### src/rtl/reg_scoreboard.sv
// Decode-side register scoreboard: per-register in-flight write counters that stall issue on RAW hazards
// and on write-counter saturation. Optional stall statistics under SCOREBOARD_STATS_EN.
module reg_scoreboard #(
  parameter int ADDR_WIDTH = 4,
  parameter int NUM_REGS   = 16,
  parameter int CNT_WIDTH  = 2,
  parameter int PC_ADDR    = 15
) (
  input  logic                  clk_i,
  input  logic                  rst_n_i,
  input  logic                  issue_valid_i,
  input  logic [2:0]            src_used_i,
  input  logic [ADDR_WIDTH-1:0] src_addr_1_i,
  input  logic [ADDR_WIDTH-1:0] src_addr_2_i,
  input  logic [ADDR_WIDTH-1:0] src_addr_3_i,
  input  logic                  dest_valid_i,
  input  logic [ADDR_WIDTH-1:0] dest_addr_i,
  input  logic                  retire_valid_i,
  input  logic [ADDR_WIDTH-1:0] retire_addr_i,
  output logic                  stall_o,
  output logic                  issue_accept_o,
  output logic [NUM_REGS-1:0]   pending_mask_o,
  output logic                  underflow_err_o
`ifdef SCOREBOARD_STATS_EN
  ,
  output logic [31:0]           stall_cycles_o,
  output logic [31:0]           waw_stall_cycles_o
`endif
);

  localparam logic [CNT_WIDTH-1:0]  CNT_MAX = '1;
  localparam logic [CNT_WIDTH-1:0]  CNT_ONE = CNT_WIDTH'(1);
  localparam logic [ADDR_WIDTH-1:0] PC      = ADDR_WIDTH'(PC_ADDR);

  logic [CNT_WIDTH-1:0]  cnt_q [NUM_REGS];
  logic [CNT_WIDTH-1:0]  cnt_d [NUM_REGS];
  logic [NUM_REGS-1:0]   pending_q, pending_d;
  logic                  underflow_q, underflow_d;
  logic [NUM_REGS-1:0]   ret_hit, eff_nz, eff_max, inc, dec;
  logic [ADDR_WIDTH-1:0] src_addr [3];
  logic                  raw_stall, waw_stall, stall, accept;

  assign src_addr[0] = src_addr_1_i;
  assign src_addr[1] = src_addr_2_i;
  assign src_addr[2] = src_addr_3_i;

  // A retiring producer is already resolved for this cycle's hazard checks
  // because the register file forwards the same-cycle write.
  always_comb begin
    ret_hit = '0;
    eff_nz  = '0;
    eff_max = '0;
    for (int r = 0; r < NUM_REGS; r++) begin
      ret_hit[r] = retire_valid_i && (retire_addr_i == ADDR_WIDTH'(r));
      eff_nz[r]  = (cnt_q[r] > CNT_ONE) || ((cnt_q[r] == CNT_ONE) && !ret_hit[r]);
      eff_max[r] = (cnt_q[r] == CNT_MAX) && !ret_hit[r];
    end
  end

  always_comb begin
    raw_stall = 1'b0;
    for (int k = 0; k < 3; k++) begin
      if (src_used_i[k] && (src_addr[k] != PC) && eff_nz[src_addr[k]]) raw_stall = 1'b1;
    end
    waw_stall = dest_valid_i && (dest_addr_i != PC) && eff_max[dest_addr_i];
    stall     = issue_valid_i && (raw_stall || waw_stall);
    accept    = issue_valid_i && !stall;
  end

  assign stall_o        = stall;
  assign issue_accept_o = accept;

  always_comb begin
    underflow_d = underflow_q;
    pending_d   = '0;
    inc         = '0;
    dec         = '0;
    for (int r = 0; r < NUM_REGS; r++) begin
      inc[r]   = accept && dest_valid_i && (dest_addr_i == ADDR_WIDTH'(r)) && (r != PC_ADDR);
      dec[r]   = ret_hit[r] && (r != PC_ADDR);
      cnt_d[r] = cnt_q[r];
      if (inc[r] && !dec[r]) begin
        cnt_d[r] = cnt_q[r] + CNT_ONE;
      end else if (dec[r] && !inc[r]) begin
        if (cnt_q[r] == '0) underflow_d = 1'b1;
        else                cnt_d[r] = cnt_q[r] - CNT_ONE;
      end
      pending_d[r] = (cnt_d[r] != '0);
    end
  end

  always_ff @(posedge clk_i) begin
    if (!rst_n_i) begin
      for (int r = 0; r < NUM_REGS; r++) cnt_q[r] <= '0;
      pending_q   <= '0;
      underflow_q <= 1'b0;
    end else begin
      for (int r = 0; r < NUM_REGS; r++) cnt_q[r] <= cnt_d[r];
      pending_q   <= pending_d;
      underflow_q <= underflow_d;
    end
  end

  assign pending_mask_o  = pending_q;
  assign underflow_err_o = underflow_q;

`ifdef SCOREBOARD_STATS_EN
  logic [31:0] stall_cycles_q, stall_cycles_d;
  logic [31:0] waw_cycles_q, waw_cycles_d;

  always_comb begin
    stall_cycles_d = stall_cycles_q + 32'(stall);
    waw_cycles_d   = waw_cycles_q + 32'(issue_valid_i && waw_stall && !raw_stall);
  end

  always_ff @(posedge clk_i) begin
    if (!rst_n_i) begin
      stall_cycles_q <= '0;
      waw_cycles_q   <= '0;
    end else begin
      stall_cycles_q <= stall_cycles_d;
      waw_cycles_q   <= waw_cycles_d;
    end
  end

  assign stall_cycles_o     = stall_cycles_q;
  assign waw_stall_cycles_o = waw_cycles_q;
`endif

endmodule

### config.mk
export PLATFORM = asap7
export DESIGN_NAME = reg_scoreboard
export DESIGN_NICKNAME = d
export VERILOG_FILES = /design/src/rtl/reg_scoreboard.sv
export SDC_FILE = /design/constraint.sdc
export NUM_CORES = 1
export LEC_CHECK = 0
export ABC_CLOCK_PERIOD_IN_PS = 370
export BUFFER_PORTS_ARGS = -buffer_cell BUFx2_ASAP7_75t_R
export CAP_MARGIN = 5
export CORE_ASPECT_RATIO = 0.6
export CORE_UTILIZATION = 30
export CORNER = BC
export CTS_BUF_LIST = BUFx4_ASAP7_75t_R
export CTS_CLUSTER_DIAMETER = 25
export DETAILED_ROUTE_END_ITERATION = 8
export PLACE_DENSITY = 0.47
export SKIP_LAST_GASP = 1
export SLEW_MARGIN = 5
export SYNTH_ARGS = -nofsm -noshare
export SYNTH_HDL_FRONTEND = slang
export SYNTH_SLANG_ARGS = --single-unit
### constraint.sdc
# times in ps, capacitances in fF
create_clock -name clk_i -period 370 [get_ports clk_i]
set_input_delay 18.5 -clock clk_i [delete_from_list [all_inputs] [get_ports clk_i]]
set_output_delay 18.5 -clock clk_i [all_outputs]
set_load 1 [all_outputs]
==> results of run 1 <==
[flip-flops by register name, indices dropped and copies added, names as in the netlist]
| signal | cells |
|---|---|
| cnt_q | 30 |
| pending_mask_o | 15 |
| underflow_err_o | 1 |
[cell type report]
type,count,share of cell area
sequential,46,0.205
clock inverter,3,0.00289
clock buffer,5,0.00779
tie,1,0.000668
tap,80,0.0356
multi-input combinational,382,0.624
inverter,70,0.0470
timing repair buffer,65,0.0777
[report_power, final]
group	switching, W	internal [W]	total (W)
Clock	0.0000671	0.0000359	0.000103
Combinational	0.0000556	0.0000352	0.0000908
Sequential	0.00000136	0.000189	0.000190
[metal layers]
layer,global-route usage,wire length (um),up-vias
M1,-,-,1938
M2,0.218,830,2831
M3,0.125,646,347
M4,0.0224,164,31
M5,0.0103,29,0
M6,0,0,0
M7,0,0,-
[per-stage QoR]
stage	total power, W	util	hold WS, ps	setup slack, ps
final	0.000384	0.334	18.1	31.6
after floorplan	0.000268	-	22.2	45.2
after detailed placement	0.000288	0.331	49.0	15.3
after global placement	0.000288	0.331	48.0	15.1
after global routing	0.000394	0.334	19.7	22.9
after CTS	0.000385	0.334	20.2	34.4
[logic make-up after synthesis]
logic type / count (synthesis) / share of synthesized area
xor+xnor: 4 / 0.0110
fa+ha+maj: 2 / 0.00439
compound gates: 134 / 0.284
simple gates: 242 / 0.385
buf+inv: 98 / 0.0906
other cells: 1 / 0.000732
flops: 46 / 0.225
[layout by cell type, fill, tap and decap left out, types with 2 or more instances in the layout]
cell type  netlist  routed
OR2x2           15      15
NAND3x1          7       7
DFFHQNx1        46      46
OAI22x1          4       4
OR5x1            6       6
AOI21x1         15      15
OR4x1           14      14
AO21x1          29      29
OAI21x1          7       7
AOI22x1          2       2
INVx1           69      69
AO32x1           6       6
BUFx3            4      19
OA31x2           6       6
AND4x1          21      21
AND3x1          34      34
AND5x1           2       2
BUFx2           20      45
XNOR2x2          3       3
MAJx2            2       2
OR3x1           17      17
OA21x2          29      29
NOR2x1          32      32
NAND2x1         39      39
AO211x2          2       2
AOI221x1         3       3
OA211x2          8       8
INVx2            1       3
AOI211x1         4       4
OA221x2          2       2
BUFx4            0       5
AO221x1         10      10
AND2x2          50      50
AO31x2           4       4
[worst max-delay path by stage]
stage,startpoint,end,slack (ps),depth (start not counted)
final,cnt_q[0][13],issue_accept_o,32,10
after global routing,cnt_q[0][13],issue_accept_o,23,10
after CTS,cnt_q[0][13],issue_accept_o,34,10
after detailed placement,retire_addr_i[1],underflow_err_o,15,13
after global placement,retire_addr_i[2],underflow_err_o,15,13
after floorplan,cnt_q[0][1],underflow_err_o,45,13
[worst max-delay path: cells and delay by family, from the launching register on]
kind,cells,cell delay (ps)
compound gates,3,70
buf+inv,3,52
flops,1,49
simple gates,4,97
==> metrics.md, run 1 <==
| Metric | Value |
|---|---|
| Period utilization | `0.915` |
| Mapped Avg Cell Area | `around 0.11 um2` |
| Cells resized by post-CTS repair | `0` |
| Total GRT Usage | `0.0768` |
| Status | `finished, final reports clean` |
| Total CTS buffers | `5` |
| Critical path type | `reg2out` |
| List of most frequent post-synthesis cells | `INVx1 (69), AND2x2 (50), DFFHQNx1 (46)` |
| First-pass GRT wire length | `2480 um` |
| Worst Path Max Fanout | `15` |
| Slew margin rel. | `0.654` |
| Buffers on Ports | `45` |
| CTS root buf | `BUFx4` |
| Finished Layout Cells | `between 600 and 700` |
| Slowest cell on crit path | `DFFHQNx1` |
| Crit-path cells | `INVx1, OR3x1, OA21x2, AO221x1, OA221x2, OR4x1, NOR3x2, BUFx6f, AND2x2, BUFx2` |
| Routed WL per cell | `2.56 um` |
| Row count | `40` |
| Fmax achieved | `roughly 3000 MHz` |
| CP required | `352 ps` |
| MaxCap Viol Count | `0` |
| Post-route setup TNS | `0 ps` |
| Slowest stage delay, CP | `49 ps` |
| Synthesized flop and latch total | `46` |
| Antenna cells | `0` |
| Routed WL | `1670 um` |
| Hold path cells | `3` |
| Post-DR vias/cell | `7.89` |
| I/O Pins | `47` |
| Area of the multi-input gates | `40.9 um2` |
| Startpoint class of the critical path | `flip-flop` |
| Final min period | `338 ps` |
| Largest net degree at the start of global routing | `33` |
| Routability cong. | `0.607` |
| CTS tree | `done` |
| Synthesized cell area | `around 60 um2` |
| Worst reg2reg path depth | `12` |
| Via Count | `5147` |
| # H-tree levels | `2` |
| Synth warn | `1` |
| Slew @ Worst Pin | `around 110 ps` |
| Nets@finish | `599` |
| Worst hold path type | `in2reg` |
| Hold path startpoint | `rst_n_i` |
| CTS clock-pin slew for the worst setup and hold paths | `around 21 ps` |
| Die area | `~260 um2` |
| Cell Count Post-Placement | `about 640` |
| Synth top area share | `0.225` |
| Register area | `13.4 um2` |
| Vias in the first global route | `4482` |
| Top-count cell post-synth | `INVx1` |
| DRT Pass-1 Iters | `4` |
| Mapped Nets | `555` |
| Max IR drop VDD | `0.00127 V` |
| Synth async-reset ratio | `0` |
| Area contributors post-synth | `DFFHQNx1 (22%), AND2x2 (7.3%), NAND2x1 (5.7%)` |
| Top FF cell, synth | `DFFHQNx1` |
| Hold Path End | `cnt_q[0][16]` |
| # setup viols final | `0` |
| Critical path endpoint category | `output port` |
| Cells after Synth | `527` |
| Slew Limit Fails | `0` |
| Leakage | `approximately 44 nW` |
| Core area | `196 um2` |
| Hold buffers post-CTS | `0` |
| Unrepaired setup endpoints after global routing | `no` |
| DIE HEIGHT | `between 10 and 15 um` |
| Reg2Reg Launch Point | `cnt_q[0][13]` |
| Skew final | `3.76 ps` |
| Fill count | `955` |
| Cell taking the most area after synthesis | `DFFHQNx1` |
| Post-CTS setup buffers | `0` |
| Register-to-Register Setup Slack | `between 30 and 40 ps` |
| Syn-to-layout area delta | `9.69%` |
| Final Cell Area | `65.5 um2` |
| Share of cells above drive strength 1 | `0.351` |
| DP HPWL | `1370 um` |
| Number of nets with antenna violations after routing | `0` |
| Final hold vios | `0` |
| Worst-skew pair later-pin latency | `around 45 ps` |
| PD cells | `between 5000 and 6000 nW/um2` |
| Largest buffer count on any clock path | `2` |
| Remaining DRCs | `0` |
| Critical Path AT | `320 ps` |
| Grt total ovfl | `0` |
| Cell Area, Placed | `~65 um2` |
| Distinct cells, synth | `45` |
| Initial Utilization | `0.305` |
| Die Width | `20.2 um` |
| Clock sink count | `46` |
| Seq/Total Area, Yosys | `0.225` |
| Starting DRT DRC Count | `111` |
| Reg-to-reg endpoint | `underflow_err_o` |
Power figures use the tool's default switching activity.
==> run 2: changes to the inputs <==
--- a/config.mk
+++ b/config.mk
@@ -5,16 +5,18 @@
 export SDC_FILE = /design/constraint.sdc
 export NUM_CORES = 1
 export LEC_CHECK = 0
-export ABC_CLOCK_PERIOD_IN_PS = 370
+export ABC_CLOCK_PERIOD_IN_PS = 400
 export BUFFER_PORTS_ARGS = -buffer_cell BUFx2_ASAP7_75t_R
 export CAP_MARGIN = 5
+export CELL_PAD_IN_SITES_DETAIL_PLACEMENT = 0
+export CELL_PAD_IN_SITES_GLOBAL_PLACEMENT = 1
 export CORE_ASPECT_RATIO = 0.6
 export CORE_UTILIZATION = 30
 export CORNER = BC
 export CTS_BUF_LIST = BUFx4_ASAP7_75t_R
 export CTS_CLUSTER_DIAMETER = 25
 export DETAILED_ROUTE_END_ITERATION = 8
-export PLACE_DENSITY = 0.47
+export PLACE_DENSITY = 0.57
 export SKIP_LAST_GASP = 1
 export SLEW_MARGIN = 5
 export SYNTH_ARGS = -nofsm -noshare
==> constraint.sdc (replaced) <==
# times in ps, capacitances in fF
create_clock -name clk_i -period 400 [get_ports clk_i]
set_input_delay 20 -clock clk_i [delete_from_list [all_inputs] [get_ports clk_i]]
set_output_delay 20 -clock clk_i [all_outputs]
set_load 1 [all_outputs]
==> run 2 against run 1 <==
  * Clock power shrank 15%
  * Non-clock buffer count decreased by 12
  * Die area unchanged
  * Cell count decreased by 2.1%
  * Total power decreased by 10%
  * Routed wire length is 1.1% lower
  * Critical path depth grew 2
  * Sequential cell count is the same
  * Sequential share of layout area is 0.38 points higher
  * Utilization shrank 0.60 points
  * First-iteration DRC count rose by 70%
  * Highest routed layer unchanged
==> metrics.md, run 2 (synthesized netlist as in run 1, its figures left out) <==
| Metric | Value |
|---|---|
| Pint | `0.000236 W (-9.2%)` |
| Part of the power in registers | `0.512 (+0.017)` |
| Initial Utilization | `0.305 (unchanged)` |
| Fmax achieved | `2800 MHz` |
| Worst-skew pair later-pin latency | `45 ps (about the same)` |
| Post-DR vias/cell | `7.87 (-0.37%)` |
| Cell Area, Placed | `63.8 um2 (-1.6%)` |
| Vias in the first global route | `4465 (-0.38%)` |
| Post-CTS setup buffers | `0 (unchanged)` |
| Buffers on Ports | `45 (unchanged)` |
| Antenna cells | `0 (unchanged)` |
| First-pass GRT wire length | `2470 um (-0.68%)` |
| MaxCap Viol Count | `0 (unchanged)` |
| I/O Pins | `47 (unchanged)` |
| Register-to-Register Setup Slack | `43 ps (+10 ps)` |
| Worst path buffer plus inverter count | `2 (-1)` |
| Slew margin rel. | `0.645 (-0.00861)` |
| Most frequent cells in the layout | `INVx1 (69), AND2x2 (50), DFFHQNx1 (46)` |
| Max IR drop VDD | `0.00148 V (+16%)` |
| Slew @ Worst Pin | `113 ps (+2.75 ps)` |
| Max FFs per register | `30 (unchanged)` |
| Grt total ovfl | `0 (unchanged)` |
| Row count | `40 (unchanged)` |
| Reg2Reg Launch Point | `cnt_q[0][21]` |
| Share of power burned in the clock network | `0.255 (-0.013)` |
| Leakage | `42.2 nW (-2.9%)` |
| Most common cell after layout, fill and taps aside | `INVx1` |
| Largest net degree at the start of global routing | `34 (+3.0%)` |
| Worst Path Max Fanout | `33 (+18)` |
| Remaining DRCs | `0 (unchanged)` |
| Largest reg by FF count | `cnt_q` |
| CTS tree | `done` |
| Share of cells above drive strength 1 | `0.335 (-0.0163)` |
| Number of nets with antenna violations after routing | `0 (unchanged)` |
| CTS root buf | `BUFx4` |
| Final Cell Area | `64.3 um2 (-1.8%)` |
| Hold buffers post-CTS | `0 (unchanged)` |
| DP HPWL | `1340 um (-1.9%)` |
| Final hold vios | `0 (unchanged)` |
| Slowest cell on crit path | `DFFHQNx1` |
| Total CTS buffers | `5 (unchanged)` |
| Slew Limit Fails | `0 (unchanged)` |
| Worst reg2reg path depth | `12 (unchanged)` |
| Routability cong. | `0.611 (+0.71%)` |
| Slowest stage delay, CP | `59 ps (+10 ps)` |
| Critical path type | `reg2reg` |
| Startpoint class of the critical path | `flip-flop` |
| Top delay family on crit path | `compound AO/OA/AOI/OAI gates` |
| P_sw | `0.000108 W (-13%)` |
| Largest buffer count on any clock path | `2 (unchanged)` |
| Cells resized by post-CTS repair | `0 (unchanged)` |
| Crit-path cells | `INVx1, OA31x2, AO221x1, AO221x1, AND4x1, OR4x1, NOR3x2, BUFx6f, AOI21x1, AO32x1, OR5x1, OA31x2` |
| Critical path endpoint category | `flip-flop` |
| Skew final | `3.19 ps (-0.565 ps)` |
| Reg-to-reg endpoint | `underflow_err_o` |
| Clock sink count | `46 (unchanged)` |
| Starting DRT DRC Count | `189 (+70%)` |
| Final min period | `357 ps` |
| # H-tree levels | `2 (unchanged)` |
| Die area | `261 um2 (unchanged)` |
| DIE HEIGHT | `12.9 um (unchanged)` |
| Total GRT Usage | `0.0769 (+0.000129)` |
| Post-route setup TNS | `0 ps (unchanged)` |
| PD cells | `5350 nW/um2 (-8.8%)` |
| Crit. Startpoint | `cnt_q[0][21]` |
| Worst hold path type | `in2reg` |
| Path length in cells of the critical path | `12 (+2)` |
| Core area | `196 um2 (unchanged)` |
| CP required | `444 ps (+92 ps)` |
| DRT Pass-1 Iters | `4 (unchanged)` |
| Routed WL | `1650 um (-1.1%)` |
| Routed WL per cell | `2.59 um (+1.1%)` |
| CTS clock-pin slew for the worst setup and hold paths | `20 ps (about the same)` |
| Nets@finish | `587 (-2.0%)` |
| Period utilization | `0.892` |
| Comb power frac | `0.232 (-0.004)` |
| # setup viols final | `0 (unchanged)` |
| Fill count | `966 (+1.2%)` |
| Unrepaired setup endpoints after global routing | `no` |
| Status | `finished, final reports clean` |
| Die Width | `20.2 um (unchanged)` |
| Sw frac | `0.314 (-0.00906)` |
| Syn-to-layout area delta | `7.71%` |
| Hold path startpoint | `rst_n_i` |
| Critical Path AT | `400 ps (+80 ps)` |
| Worst Setup EP | `underflow_err_o` |
| Via Count | `5018 (-2.5%)` |
## run 2: cell count changes in the layout (fill, tap and decap cells not counted), sizes merged
cell  change
BUF      -12
INV       -2
## run 2: metrics by stage
stage               instances  power (W)  setup WS [ps]  hold WS, ps   util
CTS                       638   0.000347           52.7         18.4  0.328
floorplan                 527   0.000248           75.2         23.7      -
global route              638   0.000355           35.8         16.8  0.328
detailed placement        632   0.000263           19.9         51.3  0.325
global placement          632   0.000263           24.9         50.6  0.325
finish                    638   0.000344           43.3         15.8  0.328
## run 2: cell type report
class,instances,area [um2],area share
Clock buffer,5,0.510,0.00793
Clock inverter,1,0.0583,0.000907
Inverter,70,3.08,0.0478
Multi-Input combinational cell,382,40.9,0.635
Sequential cell,46,13.4,0.209
Tap cell,80,2.33,0.0363
Tie cell,1,0.0437,0.000680
Timing Repair Buffer,53,4.04,0.0628
## run 2: power by group through the flow
stage / Clock (W) / Sequential [W] / Combinational, W
after floorplan: 0 / 0.000183 / 0.0000648
after global placement: 0 / 0.000183 / 0.0000794
after detailed placement: 0 / 0.000183 / 0.0000795
after CTS: 0.0000909 / 0.000176 / 0.0000797
after global routing: 0.0000955 / 0.000176 / 0.0000834
final: 0.0000879 / 0.000176 / 0.0000799
## run 2: worst min-delay path by stage
stage	endpoint	slack [ps]	cells past startpoint
floorplan	cnt_q[0][13]	24	1
global placement	cnt_q[0][29]	51	1
detailed placement	cnt_q[0][29]	51	1
CTS	pending_mask_o[8]	18	2
global route	pending_mask_o[8]	17	2
finish	pending_mask_o[8]	16	2
## run 2: layer usage
layer  wire (um)  GRT usage  part of all wire  vias to the layer above
M4           185     0.0298              0.11                       41
M6             0          0                 0                        0
M7             0          0                 0                        -
M3           653      0.126              0.40                      337
M2           774      0.208              0.47                     2727
M5            40     0.0135             0.024                        0
M1             -          -                 -                     1913
==> run 3: changes to the inputs <==
--- a/config.mk
+++ b/config.mk
@@ -11,12 +11,12 @@
 export CELL_PAD_IN_SITES_DETAIL_PLACEMENT = 0
 export CELL_PAD_IN_SITES_GLOBAL_PLACEMENT = 1
 export CORE_ASPECT_RATIO = 0.6
-export CORE_UTILIZATION = 30
+export CORE_UTILIZATION = 40
 export CORNER = BC
 export CTS_BUF_LIST = BUFx4_ASAP7_75t_R
 export CTS_CLUSTER_DIAMETER = 25
 export DETAILED_ROUTE_END_ITERATION = 8
-export PLACE_DENSITY = 0.57
+export PLACE_DENSITY = 0.72
 export SKIP_LAST_GASP = 1
 export SLEW_MARGIN = 5
 export SYNTH_ARGS = -nofsm -noshare
==> run 3 against run 2 <==
  * Routed wire length shrank 8.1%
  * Die area down 22%
  * Via count is 1.5% lower
  * Sequential cell count did not move
  * Sequential share of layout area is 0.095 points higher
  * Critical path type unchanged
  * Largest cell class unchanged
  * Largest power group unchanged
==> metrics.md, run 3 (synthesized netlist as in run 1, its figures left out) <==
| Metric | Value |
|---|---|
| Register-to-Register Setup Slack | `39 ps (-4 ps)` |
| MaxCap Viol Count | `0 (unchanged)` |
| Nets@finish | `586 (-0.17%)` |
| Largest reg by FF count | `cnt_q` |
| Hold Worst Slack | `20.2 ps (+4.39 ps)` |
| # H-tree levels | `2 (unchanged)` |
| # setup viols final | `0 (unchanged)` |
| Critical path endpoint category | `flip-flop` |
| Vias in the first global route | `4313 (-3.4%)` |
| Die Width | `17.8 um (-12%)` |
| Final hold vios | `0 (unchanged)` |
| First-pass GRT wire length | `2300 um (-6.9%)` |
| Most frequent cells in the layout | `INVx1 (69), AND2x2 (50), DFFHQNx1 (46)` |
| CP required | `444 ps (about the same)` |
| Setup WS pre-CTS | `24.4 ps (+4.53 ps)` |
| Largest buffer count on any clock path | `2 (unchanged)` |
| Largest net degree at the start of global routing | `34 (unchanged)` |
| Cells resized by post-CTS repair | `0 (unchanged)` |
| CTS root buf | `BUFx4` |
| Total GRT Usage | `0.0882 (+0.0112)` |
| Slew @ Worst Pin | `119 ps (+5.84 ps)` |
| Skew final | `3.86 ps (+0.669 ps)` |
| Syn-to-layout area delta | `7.23%` |
| Worst-skew pair later-pin latency | `44 ps (about the same)` |
| Hold buffers post-CTS | `0 (unchanged)` |
| Reg2Reg Launch Point | `cnt_q[0][5]` |
| Cell Area, Placed | `63.3 um2 (-0.69%)` |
| Hold path cells | `2 (unchanged)` |
| I/O Pins | `47 (unchanged)` |
| Worst hold path type | `in2reg` |
| Final Cell Area | `64.0 um2 (-0.45%)` |
| Status | `finished, final reports clean` |
| Initial Utilization | `0.414 (+0.109)` |
| Antenna cells | `0 (unchanged)` |
| CTS clock-pin slew for the worst setup and hold paths | `22 ps (+2 ps)` |
| Reg-to-reg endpoint | `underflow_err_o` |
| Routed WL per cell | `2.43 um (-6.3%)` |
| Total CTS buffers | `5 (unchanged)` |
| Max FFs per register | `30 (unchanged)` |
| DRT Pass-1 Iters | `4 (unchanged)` |
| Clock sink count | `46 (unchanged)` |
| Number of nets with antenna violations after routing | `0 (unchanged)` |
| Critical path type | `reg2reg` |
| Slew Limit Fails | `0 (unchanged)` |
| Core area | `144 um2 (-26%)` |
| Startpoint class of the critical path | `flip-flop` |
| Critical Path AT | `405 ps (+4 ps)` |
| Final min period | `361 ps (+3.91 ps)` |
| Buffers on Ports | `45 (unchanged)` |
| Row count | `34 (-15%)` |
| DIE HEIGHT | `11.5 um (-11%)` |
| PD cells | `5530 nW/um2 (+3.5%)` |
| Most common cell after layout, fill and taps aside | `INVx1` |
| Starting DRT DRC Count | `94 (-50%)` |
| Slew margin rel. | `0.627 (-0.0183)` |
| Post-route setup TNS | `0 ps (unchanged)` |
| Max IR drop VDD | `0.00176 V (+19%)` |
| Worst reg2reg path depth | `12 (unchanged)` |
| Routability cong. | `0.612 (+0.16%)` |
| Worst Path Max Fanout | `12 (-64%)` |
| Hold path startpoint | `rst_n_i` |
| Unrepaired setup endpoints after global routing | `no` |
| Post-CTS setup buffers | `0 (unchanged)` |
| Period utilization | `0.902 (+0.00977)` |
| Die area | `204 um2 (-22%)` |
| Routed WL | `1520 um (-8.1%)` |
| CTS tree | `done` |
| Via Count | `4944 (-1.5%)` |
| Post-DR vias/cell | `7.90 (+0.41%)` |
| Fill count | `766 (-21%)` |
| DP HPWL | `1230 um (-8.1%)` |
| Fmax achieved | `2770 MHz (-1.1%)` |
| Share of cells above drive strength 1 | `0.335 (unchanged)` |
| Final setup margin | `39.4 ps (-3.91 ps)` |
| Grt total ovfl | `0 (unchanged)` |
| Leakage | `42.0 nW (-0.47%)` |
| Remaining DRCs | `0 (unchanged)` |
| Hold Path End | `cnt_q[0][16]` |
==> run 3: cell types whose count changed in the layout (fill, tap and decap cells not counted) <==
cell   change
BUFx4      +2
INVx2      -1
BUFx3      -1
==> run 3: per-stage QoR <==
stage                     cells  power, W   util
after floorplan             527  0.000248      -
after global placement      619  0.000263  0.439
after detailed placement    619  0.000263  0.439
after CTS                   626  0.000356  0.444
after global routing        626  0.000364  0.444
final                       626  0.000354  0.444
==> run 3: layer usage <==
layer | vias up | GRT usage | wire length [um]
M6 | 0 | 0 | 0
M3 | 370 | 0.138 | 586
M5 | 0 | 0.0120 | 26
M1 | 1911 | - | -
M2 | 2632 | 0.250 | 702
M4 | 31 | 0.0332 | 203
M7 | - | 0 | 0
==> run 3: worst max-delay path by stage <==
stage | startpoint | to
detailed placement | retire_addr_i[2] | underflow_err_o
global placement | retire_addr_i[2] | underflow_err_o
floorplan | cnt_q[0][1] | underflow_err_o
finish | cnt_q[0][5] | underflow_err_o
global route | cnt_q[0][5] | issue_accept_o
CTS | cnt_q[0][5] | issue_accept_o
==> run 3: area by class of cell <==
| class | instances | area (um2) | area share |
|---|---|---|---|
| Sequential cell | 46 | 13.4 | 0.209 |
| Timing Repair Buffer | 52 | 3.95 | 0.0617 |
| Tie cell | 1 | 0.0437 | 0.000683 |
| Clock buffer | 7 | 0.714 | 0.0112 |
| Tap cell | 68 | 1.98 | 0.0310 |
| Inverter | 70 | 3.08 | 0.0480 |
| Multi-Input combinational cell | 382 | 40.9 | 0.638 |
==> run 3: critical path, cell delays in order, from the launching register on <==
cell and delay [ps]:
DFFHQNx1 52, INVx1 14, OR5x1 30, AO21x1 17, OR4x1 23, OA211x2 25
OR4x1 39, NOR3x2 28, BUFx3 30, AOI21x1 14, AO32x1 28, OR5x1 35
OA31x2 18
==> run 3: power breakdown <==
part	switching [W]	internal [W]	leakage, nW	total, W
sequential	0.00000143	0.000175	7.58	0.000176
combinational	0.0000497	0.0000308	33.9	0.0000806
clock	0.0000557	0.0000420	0.533	0.0000976
